**src/rtl/trap_csr_unit.sv**
```systemverilog
// Machine-mode trap commit stage: owns mstatus/mtvec/mepc/mcause/mtval and issues fetch redirects.
// Optional macro TRAP_VECTORED_EN enables vectored trap mode (mtvec[1:0] == 1).
module trap_csr_unit #(
  parameter logic [31:0] MTVEC_RESET = 32'h0000_0100
) (
  input  logic        clk,
  input  logic        reset,
  input  logic        trap_valid_i,
  input  logic [31:0] trap_cause_i,
  input  logic [31:0] trap_value_i,
  input  logic [31:0] trap_pc_i,
  input  logic        mret_valid_i,
  output logic        req_ready_o,
  input  logic        csr_we_i,
  input  logic [11:0] csr_addr_i,
  input  logic [31:0] csr_wdata_i,
  output logic [31:0] csr_rdata_o,
  output logic        redirect_valid_o,
  output logic [31:0] redirect_pc_o,
  output logic [31:0] mstatus_o,
  output logic [31:0] trap_base_o,
  output logic [1:0]  trap_mode_o
);

  localparam logic [11:0] CsrMstatus = 12'h300;
  localparam logic [11:0] CsrMtvec   = 12'h305;
  localparam logic [11:0] CsrMepc    = 12'h341;
  localparam logic [11:0] CsrMcause  = 12'h342;
  localparam logic [11:0] CsrMtval   = 12'h343;

  typedef enum logic [1:0] {
    StIdle,
    StTrapSave,
    StMretRestore,
    StRedirect
  } state_e;

  state_e      state_q, state_d;
  logic        mie_q, mie_d;
  logic        mpie_q, mpie_d;
  logic [31:0] mepc_q, mepc_d;
  logic [31:0] mcause_q, mcause_d;
  logic [31:0] mtval_q, mtval_d;
  logic [29:0] mtvec_base_q, mtvec_base_d;
  logic [31:0] cap_cause_q, cap_cause_d;
  logic [31:0] cap_value_q, cap_value_d;
  logic [29:0] cap_pc_q, cap_pc_d;
  logic [31:0] redirect_pc_q, redirect_pc_d;
  logic [1:0]  mtvec_mode;
  logic [31:0] trap_base;
  logic [31:0] trap_target;
  logic [31:0] mstatus;

  // The faulting PC is stored word-aligned, so its low bits never matter.
  logic unused_pc_lsb;
  assign unused_pc_lsb = ^trap_pc_i[1:0];

`ifdef TRAP_VECTORED_EN
  logic [1:0] mtvec_mode_q, mtvec_mode_d;
  assign mtvec_mode = mtvec_mode_q;
`else
  assign mtvec_mode = 2'b00;
`endif

  assign trap_base = {mtvec_base_q, 2'b00};
  assign mstatus   = {19'b0, 2'b11, 3'b0, mpie_q, 3'b0, mie_q, 3'b0};

  always_comb begin
    trap_target = trap_base;
`ifdef TRAP_VECTORED_EN
    if (mtvec_mode == 2'b01 && cap_cause_q[31]) begin
      trap_target = trap_base + {25'b0, cap_cause_q[4:0], 2'b00};
    end
`endif
  end

  always_comb begin
    state_d       = state_q;
    mie_d         = mie_q;
    mpie_d        = mpie_q;
    mepc_d        = mepc_q;
    mcause_d      = mcause_q;
    mtval_d       = mtval_q;
    mtvec_base_d  = mtvec_base_q;
    cap_cause_d   = cap_cause_q;
    cap_value_d   = cap_value_q;
    cap_pc_d      = cap_pc_q;
    redirect_pc_d = redirect_pc_q;
`ifdef TRAP_VECTORED_EN
    mtvec_mode_d  = mtvec_mode_q;
`endif

    case (state_q)
      StIdle: begin
        if (trap_valid_i) begin
          cap_cause_d = trap_cause_i;
          cap_value_d = trap_value_i;
          cap_pc_d    = trap_pc_i[31:2];
          state_d     = StTrapSave;
        end else if (mret_valid_i) begin
          state_d = StMretRestore;
        end else if (csr_we_i) begin
          case (csr_addr_i)
            CsrMstatus: begin
              mie_d  = csr_wdata_i[3];
              mpie_d = csr_wdata_i[7];
            end
            CsrMtvec: begin
              mtvec_base_d = csr_wdata_i[31:2];
`ifdef TRAP_VECTORED_EN
              // WARL: only direct (0) and vectored (1) are legal modes.
              mtvec_mode_d = (csr_wdata_i[1:0] == 2'b01) ? 2'b01 : 2'b00;
`endif
            end
            CsrMepc:   mepc_d   = {csr_wdata_i[31:2], 2'b00};
            CsrMcause: mcause_d = csr_wdata_i;
            CsrMtval:  mtval_d  = csr_wdata_i;
            default: ;
          endcase
        end
      end
      StTrapSave: begin
        mepc_d        = {cap_pc_q, 2'b00};
        mcause_d      = cap_cause_q;
        mtval_d       = cap_value_q;
        mpie_d        = mie_q;
        mie_d         = 1'b0;
        redirect_pc_d = trap_target;
        state_d       = StRedirect;
      end
      StMretRestore: begin
        mie_d         = mpie_q;
        mpie_d        = 1'b1;
        redirect_pc_d = mepc_q;
        state_d       = StRedirect;
      end
      StRedirect: state_d = StIdle;
      default:    state_d = StIdle;
    endcase
  end

  always_ff @(posedge clk) begin
    if (!reset) begin
      state_q       <= StIdle;
      mie_q         <= 1'b0;
      mpie_q        <= 1'b0;
      mepc_q        <= 32'h0;
      mcause_q      <= 32'h0;
      mtval_q       <= 32'h0;
      mtvec_base_q  <= MTVEC_RESET[31:2];
      cap_cause_q   <= 32'h0;
      cap_value_q   <= 32'h0;
      cap_pc_q      <= 30'h0;
      redirect_pc_q <= 32'h0;
`ifdef TRAP_VECTORED_EN
      mtvec_mode_q  <= MTVEC_RESET[1:0];
`endif
    end else begin
      state_q       <= state_d;
      mie_q         <= mie_d;
      mpie_q        <= mpie_d;
      mepc_q        <= mepc_d;
      mcause_q      <= mcause_d;
      mtval_q       <= mtval_d;
      mtvec_base_q  <= mtvec_base_d;
      cap_cause_q   <= cap_cause_d;
      cap_value_q   <= cap_value_d;
      cap_pc_q      <= cap_pc_d;
      redirect_pc_q <= redirect_pc_d;
`ifdef TRAP_VECTORED_EN
      mtvec_mode_q  <= mtvec_mode_d;
`endif
    end
  end

  // Reads show pre-write state; a same-cycle write lands on the next edge.
  always_comb begin
    csr_rdata_o = 32'h0;
    case (csr_addr_i)
      CsrMstatus: csr_rdata_o = mstatus;
      CsrMtvec:   csr_rdata_o = {mtvec_base_q, mtvec_mode};
      CsrMepc:    csr_rdata_o = mepc_q;
      CsrMcause:  csr_rdata_o = mcause_q;
      CsrMtval:   csr_rdata_o = mtval_q;
      default:    csr_rdata_o = 32'h0;
    endcase
  end

  assign req_ready_o      = (state_q == StIdle);
  assign redirect_valid_o = (state_q == StRedirect);
  assign redirect_pc_o    = redirect_pc_q;
  assign mstatus_o        = mstatus;
  assign trap_base_o      = trap_base;
  assign trap_mode_o      = mtvec_mode;

endmodule

```
**config.mk**
```make
export PLATFORM = ihp-sg13g2
export DESIGN_NAME = trap_csr_unit
export DESIGN_NICKNAME = d
export VERILOG_FILES = /design/src/rtl/trap_csr_unit.sv
export SDC_FILE = /design/constraint.sdc
export NUM_CORES = 1
export LEC_CHECK = 0
export ABC_CLOCK_PERIOD_IN_PS = 1700
export BUFFER_PORTS_ARGS = -buffer_cell sg13g2_buf_2
export CAP_MARGIN = 20
export CORE_AREA = 30 30 298 301
export DETAILED_ROUTE_END_ITERATION = 10
export DIE_AREA = 0 0 328 331
export GPL_TIMING_DRIVEN = 0
export PLACE_DENSITY = 0.65
export SYNTH_ARGS = -nofsm -noshare
export SYNTH_HDL_FRONTEND = slang
export SYNTH_SLANG_ARGS = --single-unit
```
**constraint.sdc**
```tcl
create_clock -name clk -period 1.7 [get_ports clk]
set_input_delay 0.34 -clock clk [delete_from_list [all_inputs] [get_ports clk]]
set_output_delay 0.34 -clock clk [all_outputs]
set_load 0.005 [all_outputs]
```
Yosys cells after proc, flatten, opt, wreduce, memory -nomap -nowiden
Index checks and enable logic that the tools add are counted.
{"block": "op_classes", "eq_ne": 16, "mux": 30, "bitwise_logic": 2, "n_reduce_logical": 11}
{"op": "$mux W32", "count": 12}
{"op": "$pmux W32 S2", "count": 4}
{"op": "$pmux W32 S5", "count": 1}
{"op": "$eq A12 B10 Y1 const B", "count": 5}
{"op": "$reduce_and A5 Y1", "count": 5}
{"op": "$ne A2 B1 Y1 const B", "count": 5}
{"op": "$mux W1", "count": 8}
{"op": "$pmux W1 S3", "count": 2}
{"op": "$pmux W2 S3", "count": 1}
{"op": "$eq A2 B2 Y1 const B", "count": 2}
{"op": "$mux W2", "count": 2}
{"op": "$ne A2 B2 Y1 const B", "count": 2}
{"op": "$reduce_bool A2 Y1", "count": 2}
{"op": "$ne A3 B3 Y1 const B", "count": 1}
{"op": "$reduce_bool A3 Y1", "count": 1}
{"op": "$eq A2 B1 Y1 const B", "count": 1}
{"op": "$logic_not A2 Y1", "count": 1}
{"op": "$not A1 Y1", "count": 2}
{"op": "$reduce_and A2 Y1", "count": 1}
{"op": "$reduce_or A2 Y1", "count": 1}
{"block": "word_totals", "reg_bits": 256, "input_bits": 145, "output_inout_bits": 132, "wordCells": 70}

Depth between registers and ports, before layout
Gate-level depths: netlist of run 1.
{"block": "depth", "word_depth": 6, "depth_mapped": 9, "ltp_nobuf": 5}

Worst setup path after synthesis of run 1
Ideal clock, no wire load.
{"block": "synth_path", "path_type": "input -> output", "from": "in csr_addr_i[0]", "to": "out csr_rdata_o[16]", "t_arrival_ns": 1.233, "setup_slack_ns": 0.127, "stages": 8, "path_cell_list": "buf_2 nor3_1 buf_2 and4_1 buf_1 buf_1 nand2_1 nand3_1"}
{"block": "synth_via", "elab_chain_len": 2, "elab_cells_between_ends": 6, "classes_between": "5 x eq/ne; 1 x mux"}
{"element": "start: declaration", "line": "15", "text": "input logic [11:0] csr_addr_i,"}
{"element": "$eq A12 B10 Y1", "line": "179", "text": "case (csr_addr_i)"}
{"element": "$pmux W32 S5 (*)", "line": "179"}
{"element": "end: declaration", "line": "17", "text": "output logic [31:0] csr_rdata_o,"}
Every way passes the cells marked *; elsewhere a longest branch is shown, timed or not.

Worst setup path after layout of run 1
{"block": "layout_path", "from": "in csr_addr_i[5]", "to": "out csr_rdata_o[14]"}
The elaborated chain is that of the path after synthesis.

==> results of run 1 <==
-- stage by stage --
| stage | util (%) | total power, µW | hold slack [ns] |
|---|---|---|---|
| after global routing | 45.77 | 16060 | 0.1818 |
| after floorplan | - | 9849 | 0.2775 |
| after detailed placement | 41.73 | 10670 | 0.2935 |
| after CTS | 45.41 | 15560 | 0.1791 |
| final | 45.77 | 15620 | 0.2139 |
| after global placement | 40.42 | 10470 | 0.2889 |
-- repair_timing --
item / 4_1_cts / 5_1_grt
setup buffers: 27 / 15
hold endpoints to repair: 0 / 0
pin swaps: 37 / 14
resized for setup: 129 / 56
endpoints found under the setup margin: 174 / 162
-- final timing paths --
check,startpoint,endpoint,slack [ns],cells past startpoint
setup / recovery,csr_addr_i[5],csr_rdata_o[14],-0.11,10
hold / removal,trap_value_i[19],cap_value_q[19]$_SDFFE_PN0P_,0.21,3
setup reg to reg,state_q[0]$_SDFFE_PN0P_,mcause_q[26]$_SDFFE_PN0P_,0.09,11
hold reg to reg,cap_cause_q[4]$_SDFFE_PN0P_,cap_cause_q[4]$_SDFFE_PN0P_,0.30,2
-- flip-flops by register name (all words and copies together), names as in the netlist --
register       count
mepc_q            30
mtval_q           32
mie_q              1
state_q            2
cap_value_q       32
mtvec_base_q      30
cap_cause_q       32
mpie_q             1
cap_pc_q          30
mcause_q          32
redirect_pc_o     30
-- power groups by stage --
stage	sequential [µW]	clock [µW]	combinational, µW
3_3_place_gp	8770	0	1700
3_5_place_dp	8780	0	1880
6_report	8720	4880	2020
5_1_grt	8750	5110	2200
4_1_cts	8720	4900	1940
2_1_floorplan	8700	0	1150
-- worst min-delay path, cell delays in order --
cell and delay, ns:
buf_2 0.06, nand3_1 0.03, a21oi_1 0.05
-- layout make-up --
cell class              count  share of cell area (%)
multi-input cells         984                   32.00
repair buffers            405                   12.36
inverters                 102                   1.696
plain buffers             178                   4.894
clock inverters             1                 0.03315
flip-flops and latches    252                   37.59
tie cells                 288                   6.364
clock buffers              41                   5.066
-- cells by family (layout without fill, tap and decap cells) --
logic type | after synthesis | after routing | share of synthesized area, %
simple gates | 534 | 534 | 17.38
buf+inv | 288 | 727 | 8.136
other cells | 2 | 288 | 0.05853
compound gates | 294 | 294 | 13.24
mux | 156 | 156 | 11.41
flops | 252 | 252 | 49.78
-- metal layers --
layer   track usage, %  wire length, µm
Metal2           24.24            41600
Metal5               0               21
Metal3           13.82            32890
Metal4           1.222             6709
-- cells in the final DEF, fill, tap and decap left out, types with 2 or more instances in the layout --
cell type	count
buf_2	291
tiehi	254
dfrbpq_1	252
buf_1	234
nor2_1	157
mux2_1	156
nand2_1	146
a21oi_1	126
nand3_1	114
inv_1	101
a221oi_1	96
a22oi_1	50
buf_8	39
buf_16	39
nand2b_1	34
tielo	34
nor3_1	31
buf_4	21
o21ai_1	20
or2_1	14
nand2_2	14
nor2_2	8
and2_2	3
nor4_1	3
nor3_2	2
and3_2	2
nand3b_1	2
==> out/results.ini, run 1 <==
[power]
comb_power_share_pct=12.9
intPower_uw=12550
p_leak_uw=2.610
p_clk_share_pct=31.3
irDropWorstVdd_v=0.01201
sw_frac_of_total_pct=19.67
pwr-share-seq_pct=55.8
power_switching_uw=3072
p_per_area_mw_per_mm2=475.6

[clocking]
clock-sinks=252
htreeDepth=3
cts_inserted_buffers=41
max-clock-path-buffers=3
clk_latency_ns=0.30
cts_hold_buf=0
clk_pin_slew_worst_paths_ns=0.02
cts-root-buf=buf_8
tritoncts=built

[job]
maxCapViolations=0

[route]
drt_iter0_markers=964
routed-via-count=13330
avgRoutedWirePerCell_um=36.08
firstDrtPassIters=5
ant_nets=0
wl_mm=81.23
drc=0
routed_via_density=5.921

[worst_setup_path]
cp.required_ns=1.36
cp-start-kind=primary input
crit_arrival_ns=1.47
cpPeakStageDelay_ns=0.16
end_kind=output port
worstSetupPathType=primary input to output port
crit_chain=buf_2, nor3_2, nand4_1, buf_4, nor2_2, buf_8, buf_8, a22oi_1, o21ai_1, buf_2
critical_path.max_fanout=8
critPathTopFamily=buffers and inverters
cp_num_buf_inv=5
worst_path_max_delay_cell=nand4_1

[timing]
fin_tns_setup_ns=-1.646
post-route-period-util_pct=106.5
rsz0062_at_grt=true
finClkSkew_ns=0.005953
slew_headroom_pct=86.90
hold_violations=0
setup_viol=49
drv_slew=0
period_needed_ns=1.810
setup_ws_ns=-0.1103
tightest_slew_ns=0.3285
timing.fmax_mhz=552.4
drv_fanout=0

[logic_synthesis]
yosys_warnings=1
netlist_instances=1526
synth_top_area_share_pct=49.78
synth_ff_type=dfrbpq_1
netlist_top_cells_count=252 x dfrbpq_1, 164 x nor2_1, 157 x nand2_1
netlist_top_cells_area=dfrbpq_1 50%, mux2_1 11%, a221oi_1 5.6%, nor2_1 4.8%, a21oi_1 4.6%
yosysTopAreaCell=dfrbpq_1
synthesis.area_mm2=0.02480
synth_seq_area_share_pct=49.78
ys_ff_latch=252
postSynthAreaPerCell_um2=16.25
yosysUniqueCellTypes=29
yosysMostFrequentCell=dfrbpq_1

[floorplanning]
die_area_mm2=0.1086
start_util_pct=34.56
die_w_um=328
nWellTaps=0
ios=277
die_h_um=331
std_cell_rows=71
coreArea_mm2=0.07175

[cells_and_area]
area_delta_synth_final_pct=32.43
antenna_cells=0
fin_area_mm2=0.03284
final_layout_size_suffix_gt1_share_pct=18.79
final.fill_count=4310
regArea_mm2=0.01235
multiInputGateArea_mm2=0.01051
layout.nets=2397
finalNonFillerCells=2251

[run_status]
violations=negative setup slack
status=finished with violations

[place]
routabilityCongestion=0.5564
io_buffer_count=234
dp.cells=2176
dpl_cell_area_mm2=0.02994
dp_hpwl_mm=69.09
dp_slack_ns=-0.6630

[global_route]
track_usage_pct=9.515
grt_pass1_vias=13290
antenna_found_initial=0
grt_pass1_wl_mm=112.1
gr-total-overflow=0
grt_max_degree=9

[worst_hold_path]
worstHoldPathType=primary input to flip-flop

Note: power is estimated with default switching activity, not from simulation.
==> run 2: changes to the inputs <==
==> config.mk (replaced) <==
export PLATFORM = ihp-sg13g2
export DESIGN_NAME = trap_csr_unit
export DESIGN_NICKNAME = d
export VERILOG_FILES = /design/src/rtl/trap_csr_unit.sv
export SDC_FILE = /design/constraint.sdc
export NUM_CORES = 1
export LEC_CHECK = 0
export ABC_CLOCK_PERIOD_IN_PS = 1700
export CAP_MARGIN = 20
export CORE_AREA = 30 30 235 238
export CTS_CLUSTER_SIZE = 8
export DETAILED_ROUTE_END_ITERATION = 10
export DIE_AREA = 0 0 265 268
export DONT_BUFFER_PORTS = 1
export GPL_TIMING_DRIVEN = 0
export PLACE_DENSITY = 0.89
export SYNTH_ARGS = -nofsm -noshare
export SYNTH_HDL_FRONTEND = slang
export SYNTH_SLANG_ARGS = --single-unit
==> run 2 against run 1 <==
- wire length down 7.4%
- highest routed layer unchanged
- die area down 35%
- sequential power about the same
- maximum frequency up 6.6%
- register-to-register slack worse by 0.07 ns
- count of clock-buffer cells in the layout unchanged
- the run now ends clean
- clock power about the same
- global-route usage up 3.9 points
- cell area down 8.8%
- first-iteration DRC count up 49%
- combinational power down 13%
- hold slack worse by 0.064 ns
==> out/results.ini, run 2 (same netlist as run 1, synthesis figures left out) <==
[floorplanning]
nWellTaps=0
ios=277
std_cell_rows=54
coreArea_mm2=0.04174
start_util_pct=59.42
die_area_mm2=0.07102
die_w_um=265
die_h_um=268

[worst_setup_path]
crit_top_cell=buf_8
worst_path_max_delay_cell=o21ai_1
critical_path.max_fanout=8
cp-start-kind=primary input
r2r-start=state_q[0]$_SDFFE_PN0P_
cp_num_buf_inv=4
cp-startpoint=csr_addr_i[8]
cpPeakStageDelay_ns=0.23
reg2regPathDepth=11
cp.depth=8
cp.required_ns=1.36
crit_chain=and2_2, and3_2, nand3_1, buf_2, buf_8, buf_4, buf_8, o21ai_1
worstSetupPathType=primary input to output port
critPathTopFamily=simple AND/OR/NAND/NOR gates
end_kind=output port
crit_arrival_ns=1.36

[clocking]
max-clock-path-buffers=3
clk_latency_ns=0.30
cts_hold_buf=0
cts_inserted_buffers=41
clk_pin_slew_worst_paths_ns=0.03
cts-root-buf=buf_8
clock-sinks=252
tritoncts=built
htreeDepth=3

[power]
p_per_area_mw_per_mm2=512.8
irDropWorstVdd_v=0.01021
p_leak_uw=0.9403

[timing]
setup_viol=0
timing.fmax_mhz=589.1
drv_fanout=0
setup_ws_ns=0.002466
slew_headroom_pct=87.87
hold_violations=0
finClkSkew_ns=0.01029
post-route-period-util_pct=99.85
period_needed_ns=1.698
rsz0062_at_grt=true
drv_slew=0
tightest_slew_ns=0.3041
fin_hold_ws_ns=0.1502
fin_tns_setup_ns=0

[global_route]
grt_pass1_wl_mm=103.9
grt_pass1_vias=12570
gr-total-overflow=0
grt_max_degree=9
antenna_found_initial=0
track_usage_pct=13.39

[route]
drc=0
ant_nets=0
routed-via-count=13360
drt_iter0_markers=1432
firstDrtPassIters=7
routed_via_density=6.713
avgRoutedWirePerCell_um=37.79
wl_mm=75.21

[cells_and_area]
final_util_pct=71.77
area_delta_synth_final_pct=20.78
layout.nets=2136
final_common_cell=tiehi
finalNonFillerCells=1990
final_cell_mix=254 x tiehi, 252 x dfrbpq_1, 239 x buf_1, 160 x nor2_1, 156 x mux2_1
antenna_cells=0
final_layout_size_suffix_gt1_share_pct=7.236

[place]
routabilityCongestion=0.5996
dp_slack_ns=-0.5237
dp.cells=1942
dp_hpwl_mm=61.16
io_buffer_count=0

[worst_hold_path]
worstHoldPathType=primary input to flip-flop
hold_start=trap_value_i[11]
min_path_cells=2

[job]
maxCapViolations=0

[run_status]
status=complete, no violations

run 2: cell types whose count changed in the layout (fill, tap and decap cells not counted), moves of 3 or more:
cell	delta
buf_1	+5
buf_16	-7
buf_8	-15
buf_2	-245
nand2_2	-9
nand2_1	+9
nor2_1	+3
nor2_2	-3
run 2: worst reg2reg max path, stage by stage (launching register included):
cell and delay [ns]:
dfrbpq_1 0.17, buf_2 0.10, buf_4 0.12, nand2b_1 0.05, buf_2 0.10, buf_2 0.10
buf_2 0.14, buf_1 0.19, buf_4 0.19, mux2_1 0.18, nor2_1 0.11, a221oi_1 0.10
run 2: cell type report:
cell class              count  area, µm²
tie cells                 288       2090
plain buffers             179       1510
flip-flops and latches    252      12350
fillers                  1745      11780
multi-input cells         984      10470
repair buffers            143       1315
clock buffers              41       1664
clock inverters             1      10.89
inverters                 102      555.2
run 2: per-layer routing:
| layer | GRT usage (%) | wire (µm) | vias up |
|---|---|---|---|
| Metal4 | 3.373 | 10370 | 36 |
| Metal1 | - | - | 6114 |
| Metal2 | 32.18 | 33730 | 6176 |
| Metal3 | 19.57 | 30950 | 1033 |
| Metal5 | 0 | 149 | - |
run 2: worst paths after layout:
path | endpoint | slack (ns)
setup / recovery | csr_rdata_o[21] | 0.002
setup reg to reg | mtval_q[13]$_SDFFE_PN0P_ | 0.02
hold reg to reg | cap_pc_q[2]$_SDFFE_PN0P_ | 0.30
hold / removal | cap_value_q[11]$_SDFFE_PN0P_ | 0.15
run 2: report_power, final:
| group | total [µW] | internal [µW] | switching (µW) |
|---|---|---|---|
| registers | 8740 | 8540 | 200 |
| logic | 1760 | 724 | 1040 |
| clock network | 4860 | 3130 | 1730 |
run 2: timing repair:
| action | in CTS | in global routing |
|---|---|---|
| gates resized for setup | 71 | 36 |
| setup endpoints to repair | 165 | 134 |
| endpoints found under the hold margin | 0 | 0 |
| pin swaps | 9 | 11 |
| setup buffers | 6 | 7 |
run 2: per-stage QoR:
| step | area [µm²] | total power [µW] |
|---|---|---|
| finish | 29960 | 15360 |
| global route | 29960 | 15660 |
| CTS | 29770 | 15210 |
| detailed placement | 27820 | 10410 |
| global placement | 26880 | 10190 |
| floorplan | 26880 | 9849 |
